[config.mk]
export PLATFORM = asap7
export DESIGN_NAME = clause_eval_sequencer
export DESIGN_NICKNAME = d
export VERILOG_FILES = /design/src/rtl/clause_eval_sequencer.sv
export SDC_FILE = /design/constraint.sdc
export NUM_CORES = 1
export LEC_CHECK = 0
export ABC_CLOCK_PERIOD_IN_PS = 360
export BUFFER_PORTS_ARGS = -buffer_cell BUFx2_ASAP7_75t_R
export CAP_MARGIN = 20
export CELL_PAD_IN_SITES_DETAIL_PLACEMENT = 2
export CELL_PAD_IN_SITES_GLOBAL_PLACEMENT = 2
export CORE_ASPECT_RATIO = 0.8
export CORE_UTILIZATION = 36
export CORNER = TC
export DETAILED_ROUTE_END_ITERATION = 7
export MAX_ROUTING_LAYER = M5
export PLACE_DENSITY = 0.93
export SLEW_MARGIN = 25
export SYNTH_ARGS = -nofsm -noshare
export SYNTH_HDL_FRONTEND = slang
export SYNTH_SLANG_ARGS = --single-unit
[constraint.sdc]
# times in ps, capacitances in fF
create_clock -name clock -period 360 [get_ports clock]
set_input_delay 36 -clock clock [delete_from_list [all_inputs] [get_ports clock]]
set_output_delay 36 -clock clock [all_outputs]
set_load 5 [all_outputs]
[src/rtl/clause_eval_sequencer.sv]
// ---------------------------------------------------------------------------
// clause_eval_sequencer
//
// Purpose:
//   Scans the clause database in index order for one assignment snapshot.
//   For each clause it gathers the value/unassigned bit of every literal
//   slot from the variable assignment table. It hands those vectors to the
//   external partial_sat_evaluator and classifies each clause as satisfied,
//   conflicting, unit or undecided. A conflict ends the scan early. The
//   first unit clause in index order is latched as the implication result.
//
// Pipeline (start sampled at edge 0):
//   stage A : clause address issued    (cycle k+1 for clause k)
//   stage B : clause memory data valid (cycle k+2), gathered into eval_*
//   stage C : eval_* presented         (cycle k+3), classified at its end
//
// Ports:
//   clock, reset_n         clock, synchronous active-low reset
//   start, num_clauses     scan request and clause count (sampled together)
//   var_val, var_unassign  assignment table snapshot (stable while busy)
//   clause_rd_en/addr      clause memory read request
//   clause_rd_vars/mask/pole  clause memory data, one cycle after read
//   eval_unassign/val/mask/pole  registered vectors to the evaluator
//   eval_partial_sat       evaluator result for the current eval_* vectors
//   busy, done             scan in progress / one-cycle end-of-scan pulse
//   all_sat                every non-empty clause was satisfied
//   conflict, conflict_idx conflicting clause found and its index
//   unit_found, unit_var, unit_val  first unit clause's implication
// ---------------------------------------------------------------------------
module clause_eval_sequencer #(
  parameter int VAR_PER_CLAUSE = 5,
  parameter int NUM_VARS       = 64,
  parameter int VAR_IDX_W      = $clog2(NUM_VARS),
  parameter int NUM_CLAUSES    = 256,
  parameter int CLAUSE_IDX_W   = $clog2(NUM_CLAUSES)
) (
  input  logic                                clock,
  input  logic                                reset_n,
  input  logic                                start,
  input  logic [CLAUSE_IDX_W:0]               num_clauses,
  input  logic [NUM_VARS-1:0]                 var_val,
  input  logic [NUM_VARS-1:0]                 var_unassign,
  output logic                                clause_rd_en,
  output logic [CLAUSE_IDX_W-1:0]             clause_rd_addr,
  input  logic [VAR_PER_CLAUSE*VAR_IDX_W-1:0] clause_rd_vars,
  input  logic [VAR_PER_CLAUSE-1:0]           clause_rd_mask,
  input  logic [VAR_PER_CLAUSE-1:0]           clause_rd_pole,
  output logic [VAR_PER_CLAUSE-1:0]           eval_unassign,
  output logic [VAR_PER_CLAUSE-1:0]           eval_val,
  output logic [VAR_PER_CLAUSE-1:0]           eval_mask,
  output logic [VAR_PER_CLAUSE-1:0]           eval_pole,
  input  logic                                eval_partial_sat,
  output logic                                busy,
  output logic                                done,
  output logic                                all_sat,
  output logic                                conflict,
  output logic [CLAUSE_IDX_W-1:0]             conflict_idx,
  output logic                                unit_found,
  output logic [VAR_IDX_W-1:0]                unit_var,
  output logic                                unit_val
);

  localparam int CNT_W = $clog2(VAR_PER_CLAUSE + 1);

  typedef enum logic [1:0] {
    S_IDLE  = 2'd0,
    S_FETCH = 2'd1,
    S_DRAIN = 2'd2,
    S_DONE  = 2'd3
  } state_t;

  // FSM and stage A
  state_t                          r_state;
  logic                            r_busy;
  logic                            r_done;
  logic                            r_rd_en;
  logic [CLAUSE_IDX_W-1:0]         r_rd_addr;
  logic [CLAUSE_IDX_W-1:0]         r_last_addr;

  // stage B (memory data valid) and stage C (eval vectors valid)
  logic                            r_b_valid;
  logic [CLAUSE_IDX_W-1:0]         r_b_idx;
  logic                            r_c_valid;
  logic [CLAUSE_IDX_W-1:0]         r_c_idx;
  logic [VAR_PER_CLAUSE*VAR_IDX_W-1:0] r_c_vars;
  logic [VAR_PER_CLAUSE-1:0]       r_eval_unassign;
  logic [VAR_PER_CLAUSE-1:0]       r_eval_val;
  logic [VAR_PER_CLAUSE-1:0]       r_eval_mask;
  logic [VAR_PER_CLAUSE-1:0]       r_eval_pole;

  // scan results
  logic                            r_all_sat;
  logic                            r_conflict;
  logic [CLAUSE_IDX_W-1:0]         r_conflict_idx;
  logic                            r_unit_found;
  logic [VAR_IDX_W-1:0]            r_unit_var;
  logic                            r_unit_val;

  // gather mux outputs
  logic [VAR_PER_CLAUSE-1:0]       w_gather_val;
  logic [VAR_PER_CLAUSE-1:0]       w_gather_unassign;

  // stage C classification
  logic [VAR_PER_CLAUSE-1:0]       w_c_open;
  logic [CNT_W-1:0]                w_u_cnt;
  logic [VAR_IDX_W-1:0]            w_unit_var;
  logic                            w_unit_pole;
  logic                            w_c_nonsat;
  logic                            w_c_conflict;
  logic                            w_c_unit;

  // Per-slot lookup into the assignment table. Empty slots are forced to
  // zero so the evaluator never sees stale bits from a don't-care index.
  for (genvar gi = 0; gi < VAR_PER_CLAUSE; gi++) begin : g_gather
    logic [VAR_IDX_W-1:0] w_idx;
    assign w_idx                 = clause_rd_vars[gi*VAR_IDX_W +: VAR_IDX_W];
    assign w_gather_val[gi]      = clause_rd_mask[gi] & var_val[w_idx];
    assign w_gather_unassign[gi] = clause_rd_mask[gi] & var_unassign[w_idx];
  end

  // Slots holding an unassigned literal. For a non-satisfied clause these
  // are the only literals that could still become true.
  assign w_c_open = r_eval_mask & r_eval_unassign;

  // Count open slots and remember which one; the remembered slot is only
  // meaningful when exactly one is open (unit clause).
  always_comb begin
    w_u_cnt     = '0;
    w_unit_var  = '0;
    w_unit_pole = 1'b0;
    for (int i = 0; i < VAR_PER_CLAUSE; i++) begin
      if (w_c_open[i]) begin
        w_u_cnt     = w_u_cnt + CNT_W'(1);
        w_unit_var  = r_c_vars[i*VAR_IDX_W +: VAR_IDX_W];
        w_unit_pole = r_eval_pole[i];
      end
    end
  end

  // Empty clauses (mask == 0) never count against the scan.
  assign w_c_nonsat   = r_c_valid & (|r_eval_mask) & ~eval_partial_sat;
  assign w_c_conflict = w_c_nonsat & (w_u_cnt == CNT_W'(0));
  assign w_c_unit     = w_c_nonsat & (w_u_cnt == CNT_W'(1));

  always_ff @(posedge clock) begin
    if (!reset_n) begin
      r_state         <= S_IDLE;
      r_busy          <= 1'b0;
      r_done          <= 1'b0;
      r_rd_en         <= 1'b0;
      r_rd_addr       <= '0;
      r_last_addr     <= '0;
      r_b_valid       <= 1'b0;
      r_b_idx         <= '0;
      r_c_valid       <= 1'b0;
      r_c_idx         <= '0;
      r_c_vars        <= '0;
      r_eval_unassign <= '0;
      r_eval_val      <= '0;
      r_eval_mask     <= '0;
      r_eval_pole     <= '0;
      r_all_sat       <= 1'b0;
      r_conflict      <= 1'b0;
      r_conflict_idx  <= '0;
      r_unit_found    <= 1'b0;
      r_unit_var      <= '0;
      r_unit_val      <= 1'b0;
    end else begin
      r_done <= 1'b0;

      // Pipeline advance: stage A -> B follows the read strobe, B -> C
      // captures the gathered vectors whenever memory data is valid.
      r_b_valid <= r_rd_en;
      r_b_idx   <= r_rd_addr;
      r_c_valid <= r_b_valid;
      r_c_idx   <= r_b_idx;
      if (r_b_valid) begin
        r_c_vars        <= clause_rd_vars;
        r_eval_unassign <= w_gather_unassign;
        r_eval_val      <= w_gather_val;
        r_eval_mask     <= clause_rd_mask;
        r_eval_pole     <= clause_rd_pole;
      end

      // Result accumulation from stage C.
      if (w_c_nonsat) begin
        r_all_sat <= 1'b0;
      end
      if (w_c_unit && !r_unit_found) begin
        r_unit_found <= 1'b1;
        r_unit_var   <= w_unit_var;
        r_unit_val   <= ~w_unit_pole;
      end

      case (r_state)
        S_IDLE: begin
          if (start) begin
            r_busy         <= 1'b1;
            r_all_sat      <= 1'b1;
            r_conflict     <= 1'b0;
            r_conflict_idx <= '0;
            r_unit_found   <= 1'b0;
            r_unit_var     <= '0;
            r_unit_val     <= 1'b0;
            if (num_clauses == '0) begin
              // Nothing to scan: trivially satisfied, finish next cycle.
              r_state <= S_DONE;
              r_done  <= 1'b1;
            end else begin
              r_state     <= S_FETCH;
              r_rd_en     <= 1'b1;
              r_rd_addr   <= '0;
              // A full-depth count wraps to all-ones here, which is the
              // correct last index.
              r_last_addr <= num_clauses[CLAUSE_IDX_W-1:0] - CLAUSE_IDX_W'(1);
            end
          end
        end

        S_FETCH: begin
          if (r_rd_addr == r_last_addr) begin
            r_rd_en <= 1'b0;
            r_state <= S_DRAIN;
          end else begin
            r_rd_addr <= r_rd_addr + CLAUSE_IDX_W'(1);
          end
        end

        S_DRAIN: begin
          // Both downstream stages empty means the last clause has been
          // classified in the previous cycle.
          if (!r_b_valid && !r_c_valid) begin
            r_state <= S_DONE;
            r_done  <= 1'b1;
          end
        end

        S_DONE: begin
          r_state <= S_IDLE;
          r_busy  <= 1'b0;
        end

        default: begin
          r_state <= S_IDLE;
          r_busy  <= 1'b0;
          r_rd_en <= 1'b0;
        end
      endcase

      // A conflict ends the scan at once and overrides the FSM update above:
      // stop issuing and throw away whatever is still in stages A/B.
      if (w_c_conflict) begin
        r_conflict     <= 1'b1;
        r_conflict_idx <= r_c_idx;
        r_state        <= S_DONE;
        r_done         <= 1'b1;
        r_rd_en        <= 1'b0;
        r_b_valid      <= 1'b0;
        r_c_valid      <= 1'b0;
      end
    end
  end

  assign busy           = r_busy;
  assign done           = r_done;
  assign clause_rd_en   = r_rd_en;
  assign clause_rd_addr = r_rd_addr;
  assign eval_unassign  = r_eval_unassign;
  assign eval_val       = r_eval_val;
  assign eval_mask      = r_eval_mask;
  assign eval_pole      = r_eval_pole;
  assign all_sat        = r_all_sat;
  assign conflict       = r_conflict;
  assign conflict_idx   = r_conflict_idx;
  assign unit_found     = r_unit_found;
  assign unit_var       = r_unit_var;
  assign unit_val       = r_unit_val;

endmodule

[asap7_excerpts/config.mk]
# Excerpt of asap7/config.mk
# A value set with ?= is a default, which the design's own settings replace.
export DONT_USE_CELLS          = *x1p*_ASAP7* *xp*_ASAP7*
export DONT_USE_CELLS          += SDF* ICG*
export MIN_ROUTING_LAYER       ?= M2
export MIN_CLK_ROUTING_LAYER   ?= M4
export MAX_ROUTING_LAYER       ?= M7
[asap7_excerpts/tech.lef]
# Excerpt of asap7/lef/asap7_tech_1x_201209.lef
LAYER M2
  TYPE ROUTING ;
  DIRECTION HORIZONTAL ;
  WIDTH 0.018 ;
  PITCH 0.045 0.036 ;
END M2
LAYER M3
  TYPE ROUTING ;
  DIRECTION VERTICAL ;
  PITCH 0.036 ;
  WIDTH 0.018 ;
END M3
LAYER M4
  TYPE ROUTING ;
  DIRECTION HORIZONTAL ;
  PITCH 0.048 ;
  WIDTH 0.024 ;
END M4
LAYER M5
  TYPE ROUTING ;
  DIRECTION VERTICAL ;
  PITCH 0.048 ;
  WIDTH 0.024 ;
END M5
LAYER M6
  TYPE ROUTING ;
  DIRECTION HORIZONTAL ;
  PITCH 0.064 ;
  WIDTH 0.032 ;
END M6
LAYER M7
  TYPE ROUTING ;
  DIRECTION VERTICAL ;
  PITCH 0.064 ;
  WIDTH 0.032 ;
  TYPE ROUTING ;
  DIRECTION VERTICAL ;
END M7
# Excerpt of asap7/lef/asap7sc7p5t_28_R_1x_220121a.lef
SITE asap7sc7p5t
  CLASS CORE ;
  SIZE 0.054 BY 0.270 ;
END asap7sc7p5t
[asap7_excerpts/setRC.tcl]
# Excerpt of asap7/setRC.tcl
# kohm/um and fF/um, for estimates until the routed wires are extracted.
set_layer_rc -layer M2 -resistance 4.62311E-02 -capacitance 1.84542E-01
set_layer_rc -layer M3 -resistance 3.63251E-02 -capacitance 1.53955E-01
set_layer_rc -layer M4 -resistance 2.03083E-02 -capacitance 1.89434E-01
set_layer_rc -layer M5 -resistance 1.93005E-02 -capacitance 1.71593E-01
set_layer_rc -layer M6 -resistance 1.18619E-02 -capacitance 1.76146E-01
set_layer_rc -layer M7 -resistance 1.25311E-02 -capacitance 1.47030E-01
set_wire_rc -signal -resistance 3.23151E-02 -capacitance 1.73323E-01
set_wire_rc -clock -resistance 5.13971E-02 -capacitance 1.44549E-01
[asap7_excerpts/cells.lib]
/* Excerpt of the cell library that the flow read, with its values unchanged. Cells: for some kinds
   of gate, the type with the most instances after synthesis (run 1). It also covers part of the
   worst setup path after layout (run 1). Some of that path's arcs have their delay table, in full.
   Further tables are examples, with their first few index points only. All files have the units and
   conditions of the first. Everything else is left out. */
/* asap7/lib/NLDM/asap7sc7p5t_INVBUF_RVT_TT_nldm_220122.lib.gz */
library (asap7sc7p5t_INVBUF_RVT_TT_nldm_211120) {
  delay_model : table_lookup;
  capacitive_load_unit (1,ff);
  leakage_power_unit : "1pW";
  time_unit : "1ps";
  voltage_unit : "1V";
  nom_temperature : 25;
  nom_voltage : 0.7;
  operating_conditions (PVT_0P7V_25C) {
    process : 1;
    temperature : 25;
    voltage : 0.7;
  }
  cell (BUFx2_ASAP7_75t_R) {
    area : 0.0729;
    leakage_power () {
      value : 136.426;
    }
    pin (Y) {
      direction : output;
      function : "A";
    }
    pin (A) {
      direction : input;
      capacitance : 0.534279;
      rise_capacitance : 0.534279;
      fall_capacitance : 0.53423;
    }
  }
  cell (INVx1_ASAP7_75t_R) {
    area : 0.04374;
    leakage_power () {
      value : 51.1588;
    }
    pin (Y) {
      direction : output;
      function : "!A";
    }
    pin (A) {
      direction : input;
      capacitance : 0.619928;
      rise_capacitance : 0.619928;
      fall_capacitance : 0.619647;
    }
  }
}
/* asap7/lib/NLDM/asap7sc7p5t_OA_RVT_TT_nldm_211120.lib.gz */
library (asap7sc7p5t_OA_RVT_TT_nldm_211120) {
  power_lut_template (power_template_7x7_x1) {
    variable_1 : input_transition_time;
    variable_2 : total_output_net_capacitance;
  }
  cell (OA211x2_ASAP7_75t_R) {
    area : 0.11664;
    leakage_power () {
      value : 158.446;
    }
    pin (Y) {
      direction : output;
      function : "(A1 * B * C) + (A2 * B * C)";
      internal_power () {
        related_pin : "C";
        when : "(!A1 * A2 * B)";
        rise_power (power_template_7x7_x1) {
          index_1 ("5, 10");
          index_2 ("1.44, 2.88");
          values ( \
            "0.182451, 0.188444", \
            "0.18054, 0.186668" \
          );
        }
      }
    }
    pin (A1) {
      direction : input;
      capacitance : 0.488092;
      rise_capacitance : 0.483123;
      fall_capacitance : 0.488092;
    }
    pin (A2) {
      direction : input;
      capacitance : 0.516908;
      rise_capacitance : 0.516651;
      fall_capacitance : 0.516908;
    }
    pin (B) {
      direction : input;
      capacitance : 0.393812;
      rise_capacitance : 0.393812;
      fall_capacitance : 0.387549;
    }
    pin (C) {
      direction : input;
      capacitance : 0.404454;
      rise_capacitance : 0.404454;
      fall_capacitance : 0.395856;
    }
  }
}
/* asap7/lib/NLDM/asap7sc7p5t_SEQ_RVT_TT_nldm_220123.lib */
library (asap7sc7p5t_SEQ_RVT_TT_nldm_220123) {
  lu_table_template (delay_template_7x7) {
    variable_1 : input_net_transition;
    variable_2 : total_output_net_capacitance;
  }
  cell (DFFHQNx1_ASAP7_75t_R) {
    area : 0.2916;
    pin (QN) {
      direction : output;
      function : "IQN";
      timing () {
        related_pin : "CLK";
        timing_sense : non_unate;
        timing_type : rising_edge;
        cell_rise (delay_template_7x7) {
          index_1 ("5, 10, 20, 40, 80, 160, 320");
          index_2 ("0.72, 1.44, 2.88, 5.76, 11.52, 23.04, 46.08");
          values ( \
            "46.8856, 51.7585, 59.6949, 73.0025, 96.6372, 142.289, 233.065", \
            "48.6113, 53.4897, 61.4278, 74.7336, 98.3684, 144.016, 234.801", \
            "51.8696, 56.7494, 64.6866, 77.9935, 101.628, 147.28, 238.056", \
            "57.2704, 62.1524, 70.0953, 83.3979, 107.046, 152.682, 243.462", \
            "64.7174, 69.5804, 77.5282, 90.8352, 114.478, 160.117, 250.894", \
            "74.8327, 79.7006, 87.6505, 100.964, 124.6, 170.263, 261.046", \
            "88.0252, 92.9301, 100.866, 114.184, 137.832, 183.475, 274.383" \
          );
        }
      }
    }
    pin (CLK) {
      direction : input;
      capacitance : 0.474736;
      rise_capacitance : 0.474467;
      fall_capacitance : 0.474736;
    }
    pin (D) {
      direction : input;
      capacitance : 0.558822;
      rise_capacitance : 0.558822;
      fall_capacitance : 0.555706;
    }
    ff (IQN,IQNN) {
      clocked_on : "CLK";
      next_state : "!D";
    }
  }
}
/* asap7/lib/NLDM/asap7sc7p5t_SIMPLE_RVT_TT_nldm_211120.lib.gz */
library (asap7sc7p5t_SIMPLE_RVT_TT_nldm_211120) {
  lu_table_template (delay_template_7x7_x1) {
    variable_1 : input_net_transition;
    variable_2 : total_output_net_capacitance;
  }
  power_lut_template (power_template_7x7_x1) {
    variable_1 : input_transition_time;
    variable_2 : total_output_net_capacitance;
  }
  cell (AND5x2_ASAP7_75t_R) {
    area : 0.2916;
    pin (Y) {
      direction : output;
      function : "(A * B * C * D * E)";
      timing () {
        related_pin : "A";
        timing_sense : positive_unate;
        timing_type : combinational;
        cell_fall (delay_template_7x7_x1) {
          index_1 ("5, 10, 20, 40, 80, 160, 320");
          index_2 ("5.76, 11.52, 23.04, 46.08, 92.16, 184.32, 368.64");
          values ( \
            "28.1523, 37.8932, 56.6785, 94.1725, 169.077, 318.805, 617.998", \
            "29.849, 39.5447, 58.3875, 95.8913, 170.773, 320.484, 619.728", \
            "33.58, 43.291, 62.1465, 99.6146, 174.508, 324.224, 623.458", \
            "40.1092, 49.8177, 68.6401, 106.139, 181.02, 330.733, 629.977", \
            "49.9115, 59.925, 78.8551, 116.28, 191.106, 340.773, 640.076", \
            "63.3667, 73.6557, 92.672, 130.454, 204.911, 354.565, 653.842", \
            "81.982, 92.837, 112.142, 149.693, 224.742, 374.482, 673.74" \
          );
        }
      }
    }
    pin (A) {
      direction : input;
      capacitance : 0.997415;
      rise_capacitance : 0.99156;
      fall_capacitance : 0.997415;
    }
    pin (B) {
      direction : input;
      capacitance : 0.948971;
      rise_capacitance : 0.948971;
      fall_capacitance : 0.914831;
    }
    pin (C) {
      direction : input;
      capacitance : 0.977818;
      rise_capacitance : 0.977818;
      fall_capacitance : 0.94302;
    }
    pin (D) {
      direction : input;
      capacitance : 0.947618;
      rise_capacitance : 0.947618;
      fall_capacitance : 0.90668;
    }
    pin (E) {
      direction : input;
      capacitance : 0.934934;
      rise_capacitance : 0.934934;
      fall_capacitance : 0.895598;
    }
  }
  cell (NAND2x1_ASAP7_75t_R) {
    area : 0.08748;
    leakage_power () {
      value : 91.2355;
    }
    pin (Y) {
      direction : output;
      function : "(!A) + (!B)";
      internal_power () {
        related_pin : "B";
        rise_power (power_template_7x7_x1) {
          index_1 ("5, 10, 20");
          index_2 ("0.72, 1.44, 2.88");
          values ( \
            "0.193895, 0.201608, 0.207855", \
            "0.186267, 0.19231, 0.1993", \
            "0.178721, 0.183319, 0.190284" \
          );
        }
      }
    }
    pin (A) {
      direction : input;
      capacitance : 0.990183;
      rise_capacitance : 0.990183;
      fall_capacitance : 0.953971;
    }
    pin (B) {
      direction : input;
      capacitance : 0.990331;
      rise_capacitance : 0.988843;
      fall_capacitance : 0.990331;
    }
  }
  cell (OR3x1_ASAP7_75t_R) {
    area : 0.08748;
    leakage_power () {
      value : 98.7865;
    }
    pin (Y) {
      direction : output;
      function : "(A) + (B) + (C)";
      timing () {
        related_pin : "C";
        timing_sense : positive_unate;
        timing_type : combinational;
        cell_fall (delay_template_7x7_x1) {
          index_1 ("5, 10, 20, 40, 80, 160, 320");
          index_2 ("0.72, 1.44, 2.88, 5.76, 11.52, 23.04, 46.08");
          values ( \
            "27.9606, 31.5357, 37.4773, 47.77, 66.8839, 104.335, 178.991", \
            "29.074, 32.6708, 38.621, 48.8835, 68.0187, 105.477, 180.134", \
            "31.1625, 34.7543, 40.6799, 50.9759, 70.111, 107.56, 182.219", \
            "34.8504, 38.4776, 44.4442, 54.7112, 73.8859, 111.315, 185.969", \
            "40.131, 43.9123, 50.0861, 60.5315, 79.814, 117.305, 191.944", \
            "47.9471, 51.9898, 58.5046, 69.3361, 88.8213, 126.511, 201.259", \
            "60.1479, 64.6324, 71.6151, 82.9485, 102.859, 140.383, 215.225" \
          );
        }
      }
    }
    pin (A) {
      direction : input;
      capacitance : 0.591509;
      rise_capacitance : 0.591509;
      fall_capacitance : 0.589412;
    }
    pin (B) {
      direction : input;
      capacitance : 0.553062;
      rise_capacitance : 0.541743;
      fall_capacitance : 0.553062;
    }
    pin (C) {
      direction : input;
      capacitance : 0.553348;
      rise_capacitance : 0.540973;
      fall_capacitance : 0.553348;
    }
  }
}
Cells and area after synthesis (run 1), for the excerpt's cell types --
Instances and area:
- OA211x2 | number 369, total area 43.040 um^2
- NAND2x1 | number 337, total area 29.481 um^2
- BUFx2 | number 162, total area 11.810 um^2
- INVx1 | number 148, total area 6.474 um^2
- OR3x1 | number 113, total area 9.885 um^2
- DFFHQNx1 | number 107, total area 31.201 um^2
- AND5x2 | number 1, total area 0.292 um^2
- other types (29) | number 399, total area 42.078 um^2
- total | number 1636, total area 174.260 um^2

Cell delays on the worst setup path of the routed design (run 1) --
With extracted wires. A load is pins plus wire; the timer also models wire resistance, so a delay can differ from the table's value at that load.
Launch: path type register to register, clock arrival at the launching flip-flop 56.6 ps
Arcs:
- DFFHQNx1 | pins CLK->QN, transitions rise->rise, wire delay to the input 0.0 ps, slew at the input 19.9 ps, output load 4.05 fF, cell delay 69.9 ps, output arrival 126.5 ps
- XNOR2x2 | pins B->Y, transitions rise->fall, wire delay to the input 0.4 ps, slew at the input 48.2 ps, output load 0.67 fF, cell delay 41.4 ps, output arrival 168.2 ps
- AND4x1 | pins D->Y, transitions fall->fall, wire delay to the input 0.0 ps, slew at the input 9.6 ps, output load 1.64 fF, cell delay 21.0 ps, output arrival 189.2 ps
- AND5x2 | pins A->Y, transitions fall->fall, wire delay to the input 0.3 ps, slew at the input 14.9 ps, output load 3.35 fF, cell delay 27.4 ps, output arrival 216.9 ps
- OR3x1 | pins C->Y, transitions fall->fall, wire delay to the input 0.4 ps, slew at the input 17.6 ps, output load 8.59 fF, cell delay 59.2 ps, output arrival 276.5 ps
- OR3x1 | pins C->Y, transitions fall->fall, wire delay to the input 0.6 ps, slew at the input 68.1 ps, output load 2.06 fF, cell delay 44.8 ps, output arrival 321.9 ps
- XNOR2x2 | pins B->Y, transitions fall->rise, wire delay to the input 0.2 ps, slew at the input 22.4 ps, output load 0.72 fF, cell delay 31.7 ps, output arrival 353.8 ps
- AND3x1 | pins C->Y, transitions rise->rise, wire delay to the input 0.1 ps, slew at the input 9.6 ps, output load 0.95 fF, cell delay 25.4 ps, output arrival 379.2 ps
End of the path: data arrival time 379.3 ps, data required time 406.0 ps, setup slack 26.7 ps

==> summary.txt, run 1 <==
Run status
  – Status: complete, no violations

Die
  – Core area: 478 µm²
  – Io pins: 230
  – Chip width: about 27 µm
  – Area of the die: 577 µm²
  – Chip height: 21.7 µm
  – Row count: 72
  – Initial Util: 36.5%

Route
  – Post-route DRC: 0
  – 1st-pass router iterations: 4
  – Total number of vias: 17400
  – DR vias/cell: roughly 9
  – Post-route ant nets: 0
  – Post-Route WL: 7.01 mm
  – Avg WL per Cell: 3.68 µm
  – Initial DRC count: 670

Critical path
  – CP startpoint: clause_rd_addr[0]
  – Worst Path Arrival: approximately 380 ps
  – Reg2Reg Setup Slack: approximately 27 ps
  – Worst reg2reg startpoint: clause_rd_addr[0]
  – Critical path peak fanout: 8
  – Worst r2r dst: clause_rd_addr[2]
  – WP data required: 406 ps
  – Crit start category: register
  – Critical path type: reg2reg
  – Setup crit end kind: register
  – Reg2Reg Depth: 7

Pwr
  – Tot Pwr: about 1.3 mW
  – PwrDens: 6580 nW/µm²
  – Maximum vdd drop: 3.09 mV
  – Leakage Power: roughly 160 nW

Clock network
  – Root buf cell: BUFx8
  – Reg clk slew, reported paths: between 20 and 25 ps
  – Hold_buf cts: 0
  – H-tree levels: 3
  – Max clock buf depth: 2
  – Clock latency at the later pin of the worst-skew pair: 58 ps
  – CTS Sinks: 107
  – Post-CTS Setup Inserts: 0
  – Post-CTS sizing: 0
  – CTS tree: done
  – Total CTS buffers: 9

Finish
  – Area of the multi-input gates: 123 µm²
  – Fillcell total: 3105
  – ANT cells: 0
  – Register area: 31.2 µm²
  – Fin area: 191 µm²
  – Area growth syn-to-layout: 9.63%
  – Final nets: about 1900
  – Final non-filler cell total: between 1500 and 2000
  – Share of layout cells above drive strength 1: a little under half

Timing
  – Fin worst setup slack: about 27 ps
  – Final setup fails: 0
  – RSZ-0062 raised after global routing: false
  – Slew Limit Fails: 0
  – Hold Vio Cnt, Final: 0
  – Setup TNS: 0 ps
  – Period utilisation layout: 92.6%
  – Tightest Pin Transition: 168 ps
  – Fmax: between 3000 and 4000 MHz
  – Slew headroom: 47.4%
  – Period minus WS final: ~330 ps
  – Worst clock skew: 4.28 ps

Logic synthesis
  – Mapped Cells: ~1600
  – #FFs+latches synth: 107
  – XOR/XNOR share of the synthesized area: roughly 1.6%
  – Netlist cell types: 36
  – Largest family of logic cells by synthesized area: compound AO/OA/AOI/OAI gates
  – Post-Syn Area: 174 µm²
  – Post-Syn Nets: 1817
  – Register area share after synthesis: 17.9%
  – Ys async rst share: 0%
  – Area share of fa/ha/maj cells after synthesis: 0.0753%
  – Dominant synthesized flop cell: DFFHQNx1
  – Synth Warn #: 1
  – Mapped Avg Cell Area: between 0.1 and 0.15 µm²
  – Post-synthesis compound-gate area fraction: between 30% and 40%
  – Simple-gate share of the synthesized area: 33.5%

Place
  – Post-Place Worst Slack: 13.5 ps
  – # port buffers: between 200 and 250
  – Cells after DPL: 1885
  – GP Congestion: 0.710
  – Placed cell areas: about 190 µm²
  – DPL Wire Length: 5.29 mm

Hold path
  – Worst hold path class: in2reg
  – Worst Hold Depth: 2
  – Hold path startpoint: clause_rd_mask[4]
  – Hold EP: eval_val[4]

Run
  – Max Cap Viol: 0

Global routing
  – Largest net degree at the start of global routing: 82
  – Total GRT Usage: a little under a fifth
  – Vias in the first global route: about 16000
  – Global-route wire length before repair: 9.92 mm
  – Gr ovfl total: 0
## layer usage
layer	up-vias	GRT usage (%)	wire, µm
M7	-	-	0
M5	0	3.56	287
M3	1543	27.4	3250
M1	6065	-	-
M6	0	-	0
M2	9556	33.3	2510
M4	275	3.58	959
## cell type report
class | count | share of cell area (%)
clock inverters | 4 | 0.427
multi-input cells | 1197 | 64.1
clock buffers | 12 | 1.34
inverters | 148 | 3.39
repair buffers | 289 | 12.2
flip-flops and latches | 107 | 16.3
well taps | 144 | 2.20
## through the flow
step	util (%)	hold WS, ps
2_1_floorplan	-	45.1
3_3_place_gp	39.3	47.5
3_5_place_dp	39.3	48.0
4_1_cts	40.0	7.14
5_1_grt	40.0	7.26
6_report	40.0	8.42
## critical path, cell delays in order, from the launching register on
cell	delay [ps]
DFFHQNx1	70
XNOR2x2	41
AND4x1	21
AND5x2	27
OR3x1	59
OR3x1	45
XNOR2x2	32
AND3x1	25
## synthesized netlist by cell type, types with 4 or more instances
cell type | n | area share (%)
NOR2x1 | 27 | 1.4
BUFx2 | 162 | 6.8
OAI21x1 | 14 | 0.94
OA21x2 | 20 | 1.2
BUFx3 | 14 | 0.70
XNOR2x2 | 13 | 1.2
AND3x1 | 26 | 1.3
AOI211x1 | 4 | 0.40
OA211x2 | 369 | 25
AO22x1 | 8 | 0.60
AND4x1 | 23 | 1.3
AO32x1 | 6 | 0.40
AND2x2 | 49 | 2.5
AO221x1 | 15 | 1.3
OR3x1 | 113 | 5.7
OAI22x1 | 18 | 1.5
OR2x2 | 36 | 1.8
AO21x1 | 60 | 3.0
DFFHQNx1 | 107 | 18
NAND2x1 | 337 | 17
BUFx4f | 5 | 0.33
INVx1 | 148 | 3.7
OA33x2 | 10 | 0.84
OR4x1 | 30 | 1.8
## power breakdown
group	internal, mW	switching (mW)	leakage, nW
registers	0.396	0.0259	23.7
logic	0.251	0.294	134
clock network	0.153	0.137	4.19
## logic make-up after synthesis
logic type | after synthesis
simple gates | 651
compound gates | 528
buf+inv | 332
flops | 107
xor+xnor | 17
fa+ha+maj | 1
## state kept, by name, summed over array words and instances (netlist names), 2 cells and up
name	flops
r_b_idx	8
eval_pole	5
eval_unassign	5
r_last_addr	8
r_state	2
eval_mask	5
r_c_vars	30
unit_var	6
conflict_idx	8
r_c_idx	8
clause_rd_addr	8
eval_val	5
## how the worst max path moves through the flow
stage                     depth (start not counted)                end
after floorplan                                   9        unit_var[0]
after global placement                            9   eval_unassign[4]
after detailed placement                          9        eval_val[4]
after CTS                                         7  clause_rd_addr[2]
after global routing                              7  clause_rd_addr[2]
final                                             7  clause_rd_addr[2]
## layout by cell type (no fill, tap or decap), types with 2 or more instances in the layout
| master | instances |
|---|---|
| AO32x1 | 6 |
| AND2x4 | 2 |
| INVx1 | 148 |
| OA33x2 | 10 |
| OA211x2 | 369 |
| AOI211x1 | 4 |
| AND3x1 | 26 |
| BUFx3 | 50 |
| BUFx2 | 224 |
| NAND2x1 | 337 |
| AOI21x1 | 3 |
| AO21x1 | 60 |
| AND4x1 | 23 |
| XNOR2x2 | 13 |
| NAND2x2 | 3 |
| AO22x1 | 8 |
| DFFHQNx1 | 106 |
| OAI21x1 | 14 |
| NOR3x1 | 2 |
| BUFx6f | 13 |
| OR3x1 | 113 |
| OR2x2 | 36 |
| OAI22x1 | 18 |
| NOR2x1 | 27 |
| AO221x1 | 15 |
| BUFx8 | 9 |
| AND2x2 | 49 |
| OR4x1 | 30 |
| BUFx24 | 3 |
| INVx3 | 2 |
| OA21x2 | 20 |
| XNOR2x1 | 3 |
No activity file was read; power rests on OpenSTA's default activity.
==> run 2, diff against run 1 <==
--- a/config.mk
+++ b/config.mk
@@ -16,6 +16,7 @@
 export DETAILED_ROUTE_END_ITERATION = 7
 export MAX_ROUTING_LAYER = M5
 export PLACE_DENSITY = 0.93
+export SETUP_SLACK_MARGIN = 50.0
 export SLEW_MARGIN = 25
 export SYNTH_ARGS = -nofsm -noshare
 export SYNTH_HDL_FRONTEND = slang
==> summary.txt, run 2 (synthesis results as in run 1) <==
Clock network
  – Max clock buf depth: 2
  – Clock latency at the later pin of the worst-skew pair: 60 ps
  – Reg clk slew, reported paths: 24 ps
  – CTS Sinks: 107
  – CTS tree: done
  – Root buf cell: BUFx8
  – Total CTS buffers: 9
  – H-tree levels: 3

Finish
  – Most common cell after layout, fill and taps aside: OA211x2
  – Area of the multi-input gates: 123 µm²
  – Share of layout cells above drive strength 1: a little under half
  – ANT cells: 0
  – Register with the most flip-flops: r_c_vars
  – Utilization after layout: a little over 40%
  – Fillcell total: 3064
  – Final nets: a little under 2000
  – Register area: around 31 µm²
  – Most frequent cells in the layout: 370 x OA211x2, 337 x NAND2x1, 225 x BUFx2, 148 x INVx1, 112 x OR3x1
  – Area growth syn-to-layout: 10.5%
  – Number of flip-flops in the largest register: 30

Timing
  – Setup TNS: 0 ps
  – RSZ-0062 raised after global routing: false
  – Period utilisation layout: 88.1%
  – Slew headroom: slightly above 50%
  – Hold Vio Cnt, Final: 0
  – Worst clock skew: 5.64 ps
  – Final setup fails: 0
  – Tightest Pin Transition: 159 ps
  – Hold slack: 9.44 ps
  – Fmax: approximately 3200 MHz
  – Slew Limit Fails: 0
  – Period minus WS final: roughly 320 ps

Pwr
  – Tot Pwr: 1.28 mW
  – PwrDens: 6670 nW/µm²
  – Leakage Power: 165 nW
  – Maximum vdd drop: 3.09 mV

Global routing
  – Total GRT Usage: 18.5%
  – Largest net degree at the start of global routing: 76
  – Gr ovfl total: 0
  – Global-route wire length before repair: 10.1 mm
  – Vias in the first global route: roughly 16000

Critical path
  – Worst reg2reg startpoint: eval_mask[1]
  – Crit start category: register
  – CP startpoint: eval_mask[1]
  – Setup crit end kind: register
  – Critical path peak fanout: 8
  – Critical path type: reg2reg
  – WP data required: 406 ps
  – Worst Path Arrival: 363 ps

Die
  – Row count: 72
  – Core area: 478 µm²
  – Area of the die: 577 µm²
  – Initial Util: 36.5%
  – Io pins: 230
  – Chip width: 26.6 µm
  – Chip height: 21.7 µm

Route
  – Post-route DRC: 0
  – Post-route ant nets: 0
  – DR vias/cell: 9.25
  – Avg WL per Cell: 3.85 µm
  – Wl on M2: roughly 2.6 mm
  – Post-Route WL: ~7.4 mm
  – DR top layer: M5
  – Total number of vias: 17700
  – Routed wl M3: between 3 and 4 mm
  – Initial DRC count: 604
  – M4 WL post-DR: 1.01 mm
  – 1st-pass router iterations: 4

Hold path
  – Hold path startpoint: clause_rd_mask[4]
  – Worst hold path class: in2reg

Place
  – # port buffers: 229
  – DPL Wire Length: 5.28 mm
  – GP Congestion: 0.718

Run status
  – Status: complete, no violations

Run
  – Max Cap Viol: 0
run 2: cell types whose count changed in the layout (fill, tap and decap cells not counted), moves of 2 or more:
cell / previous run / this run
INVx3: 2 / 0
DFFHQNx1: 106 / 103
OR2x2: 36 / 34
DFFHQNx2: 1 / 4
BUFx6f: 13 / 19
BUFx3: 50 / 54
OR2x6: 0 / 2
BUFx10: 1 / 4
run 2: through the flow:
| step | worst slack, ps | instances | area (µm²) |
|---|---|---|---|
| floorplan | 48.3 | 1636 | 174 |
| global placement | 33.0 | 1881 | 188 |
| detailed placement | 27.1 | 1881 | 188 |
| CTS | 48.2 | 1898 | 191 |
| global route | 42.7 | 1913 | 193 |
| finish | 43.0 | 1913 | 193 |
run 2: per-layer routing:
layer	GRT usage (%)	vias to the layer above
M1	-	6093
M2	33.7	9786
M3	28.3	1575
M4	4.17	241
M5	2.86	0
M6	-	0
M7	-	-
run 2: worst paths after layout:
kind	cells after the start	endpoint	slack, ps
max	7	unit_var[4]	43
min	2	eval_val[4]	9
max reg2reg	7	unit_var[4]	43
min reg2reg	1	r_c_idx[1]	45
run 2: layout make-up:
cell class	instances	share of cell area, %
flip-flops and latches	107	16.2
inverters	148	3.36
repair buffers	301	12.7
multi-input cells	1198	63.8
clock inverters	3	0.295
clock buffers	12	1.38
well taps	144	2.18
run 2: timing repair:
action	CTS	global route
gates resized for setup	8	0
hold buffers	0	1
endpoints found under the setup margin	19	5
setup buffers	2	13
cloned	0	1
endpoints found under the hold margin	0	2
pin swaps	1	2
run 2: worst max-delay path, stage by stage (launching register included):
cell	delay, ps
DFFHQNx1	78
NOR2x2	34
OR3x1	37
OA211x2	39
AO221x1	34
OA211x2	38
AO21x1	29
OAI21x1	14
run 2: where the power goes:
| part | internal, mW | total, mW | switching, mW |
|---|---|---|---|
| Combinational | 0.261 | 0.566 | 0.304 |
| Sequential | 0.397 | 0.423 | 0.0263 |
| Clock | 0.159 | 0.296 | 0.137 |
| Total | 0.817 | 1.28 | 0.467 |
==> run 3, diff against run 2 <==
--- a/config.mk
+++ b/config.mk
@@ -8,14 +8,14 @@
 export ABC_CLOCK_PERIOD_IN_PS = 360
 export BUFFER_PORTS_ARGS = -buffer_cell BUFx2_ASAP7_75t_R
 export CAP_MARGIN = 20
-export CELL_PAD_IN_SITES_DETAIL_PLACEMENT = 2
-export CELL_PAD_IN_SITES_GLOBAL_PLACEMENT = 2
+export CELL_PAD_IN_SITES_DETAIL_PLACEMENT = 1
+export CELL_PAD_IN_SITES_GLOBAL_PLACEMENT = 1
 export CORE_ASPECT_RATIO = 0.8
-export CORE_UTILIZATION = 36
+export CORE_UTILIZATION = 44
 export CORNER = TC
 export DETAILED_ROUTE_END_ITERATION = 7
 export MAX_ROUTING_LAYER = M5
-export PLACE_DENSITY = 0.93
+export PLACE_DENSITY = 0.92
 export SETUP_SLACK_MARGIN = 50.0
 export SLEW_MARGIN = 25
 export SYNTH_ARGS = -nofsm -noshare
==> summary.txt, run 3 (synthesis results as in run 1) <==
Run status
  – Status: complete, no violations

Clock network
  – Total CTS buffers: 9
  – Max clock buf depth: 2
  – Clock latency at the later pin of the worst-skew pair: between 50 and 60 ps
  – Root buf cell: BUFx8
  – H-tree levels: 3
  – Reg clk slew, reported paths: 21 ps
  – CTS tree: done
  – CTS Sinks: 107

Pwr
  – Tot Pwr: 1.23 mW
  – Internal power: roughly 780 µW
  – Switching part of the total: 36.7%
  – Maximum vdd drop: 3.02 mV
  – Leakage Power: 163 nW
  – Flop pwr share: 34.4%
  – Net Sw Power: 452 µW
  – Clock power frac: 20.9%
  – Gate power share: 44.7%
  – PwrDens: 6440 nW/µm²

Critical path
  – Worst r2r dst: unit_var[5]
  – Critical path's top delay family: compound AO/OA/AOI/OAI gates
  – Reg2Reg Depth: 7
  – CP peak stage delay: 66 ps
  – Worst Path Arrival: 354 ps
  – Worst reg2reg startpoint: eval_unassign[0]
  – WP data required: 404 ps
  – Critical path peak fanout: 9
  – Buf/Inv on CP: 0
  – Worst path cell trace: OR2x6 > XNOR2x1 > XNOR2x2 > AO21x1 > OA211x2 > OR3x1 > OAI21x1
  – Critical path type: reg2reg
  – Reg2Reg Setup Slack: slightly above 50 ps
  – Crit start category: register
  – Critical-path top delay cell: DFFHQNx1
  – Setup crit end kind: register

Finish
  – Most common cell after layout, fill and taps aside: OA211x2
  – Most frequent cells in the layout: 369 x OA211x2, 337 x NAND2x1, 224 x BUFx2, 148 x INVx1, 112 x OR3x1
  – Final nets: 1940
  – Area growth syn-to-layout: 9.55%
  – Number of flip-flops in the largest register: 30
  – Register with the most flip-flops: r_c_vars
  – Share of layout cells above drive strength 1: ~47%
  – ANT cells: 0

Timing
  – Slew Limit Fails: 0
  – Worst clock skew: between 4 and 5 ps
  – Fmax: 3230 MHz
  – Final setup fails: 0
  – RSZ-0062 raised after global routing: false
  – Tightest Pin Transition: ~170 ps
  – Hold Vio Cnt, Final: 0
  – Slew headroom: 45.3%
  – Setup TNS: 0 ps
  – Fin worst setup slack: between 50 and 60 ps
  – Period utilisation layout: between 80% and 90%
  – Period minus WS final: 310 ps

Global routing
  – Total GRT Usage: 19.9%
  – Largest net degree at the start of global routing: 71
  – Vias in the first global route: 15400
  – Gr ovfl total: 0
  – Global-route wire length before repair: approximately 9.1 mm

Route
  – Avg WL per Cell: 3.43 µm
  – Total number of vias: 17500
  – Wl on M2: 2.09 mm
  – M4 WL post-DR: 1.06 mm
  – Post-route ant nets: 0
  – 1st-pass router iterations: 6
  – Initial DRC count: 638
  – Post-route DRC: 0
  – Routed wl M3: between 3 and 4 mm
  – DR top layer: M5
  – DR vias/cell: 9.27
  – Post-Route WL: 6.49 mm

Die
  – Io pins: 230
  – Row count: between 60 and 70
  – Core area: 390 µm²
  – Chip height: 19.8 µm
  – Chip width: 24.2 µm
  – Area of the die: a little under 500 µm²
  – Initial Util: between 40% and 50%

Place
  – DPL Wire Length: 4.77 mm
  – GP Congestion: around 0.74
  – Post-Place Worst Slack: 25.9 ps
  – # port buffers: 229

Hold path
  – Hold EP: eval_unassign[1]
  – Hold path startpoint: clause_rd_mask[1]
  – Worst hold path class: in2reg
  – Worst Hold Depth: 3

Run
  – Max Cap Viol: 0
-- run 3: worst max path at each step --
| stage | startpoint | end | slack [ps] | depth (start not counted) |
|---|---|---|---|---|
| 2_1_floorplan | eval_unassign[0] | unit_var[0] | 48 | 9 |
| 3_3_place_gp | clause_rd_vars[0] | eval_unassign[0] | 29 | 8 |
| 3_5_place_dp | clause_rd_vars[0] | eval_unassign[0] | 26 | 8 |
| 4_1_cts | clause_rd_addr[1] | clause_rd_addr[2] | 49 | 7 |
| 5_1_grt | eval_unassign[0] | unit_var[5] | 46 | 7 |
| 6_report | eval_unassign[0] | unit_var[5] | 50 | 7 |
-- run 3: routing by layer --
layer	GRT usage, %	vias to the layer above
M7	-	-
M6	-	0
M5	3.25	0
M4	5.49	294
M3	30.9	1826
M2	34.6	9350
M1	-	6079
-- run 3: cell type report --
class	instances	area [µm²]
inverter	148	6.47
multi-input combinational	1197	123
fill	2811	199
clock inverter	3	0.525
tap	130	3.79
clock buffer	13	2.22
timing repair buffer	296	24.0
sequential	107	31.2
-- run 3: through the flow --
stage | std cells | hold slack (ps) | util, % | cell area [µm²]
6_report | 1894 | 6.10 | 49.0 | 191
5_1_grt | 1894 | 4.90 | 49.0 | 191
4_1_cts | 1891 | 5.96 | 48.9 | 191
3_5_place_dp | 1873 | 47.9 | 48.1 | 188
3_3_place_gp | 1873 | 47.6 | 48.1 | 188
2_1_floorplan | 1636 | 45.1 | - | 174
-- run 3: power groups by stage --
stage / logic, mW / registers (mW) / clock network, mW
floorplan: 0.426 / 0.429 / 0
global placement: 0.515 / 0.435 / 0
detailed placement: 0.524 / 0.436 / 0
CTS: 0.531 / 0.422 / 0.251
global route: 0.561 / 0.424 / 0.265
finish: 0.550 / 0.423 / 0.257
-- run 3: tightest hold or removal path: stages --
cell and delay (ps):
BUFx2 19, NAND2x1 15, OAI22x1 10
-- run 3: repair_timing --
| action | CTS | global route |
|---|---|---|
| pin swaps | 0 | 2 |
| hold buffers | 0 | 0 |
| setup buffers | 2 | 3 |
| endpoints found under the setup margin | 17 | 17 |
| resized for setup | 2 | 2 |
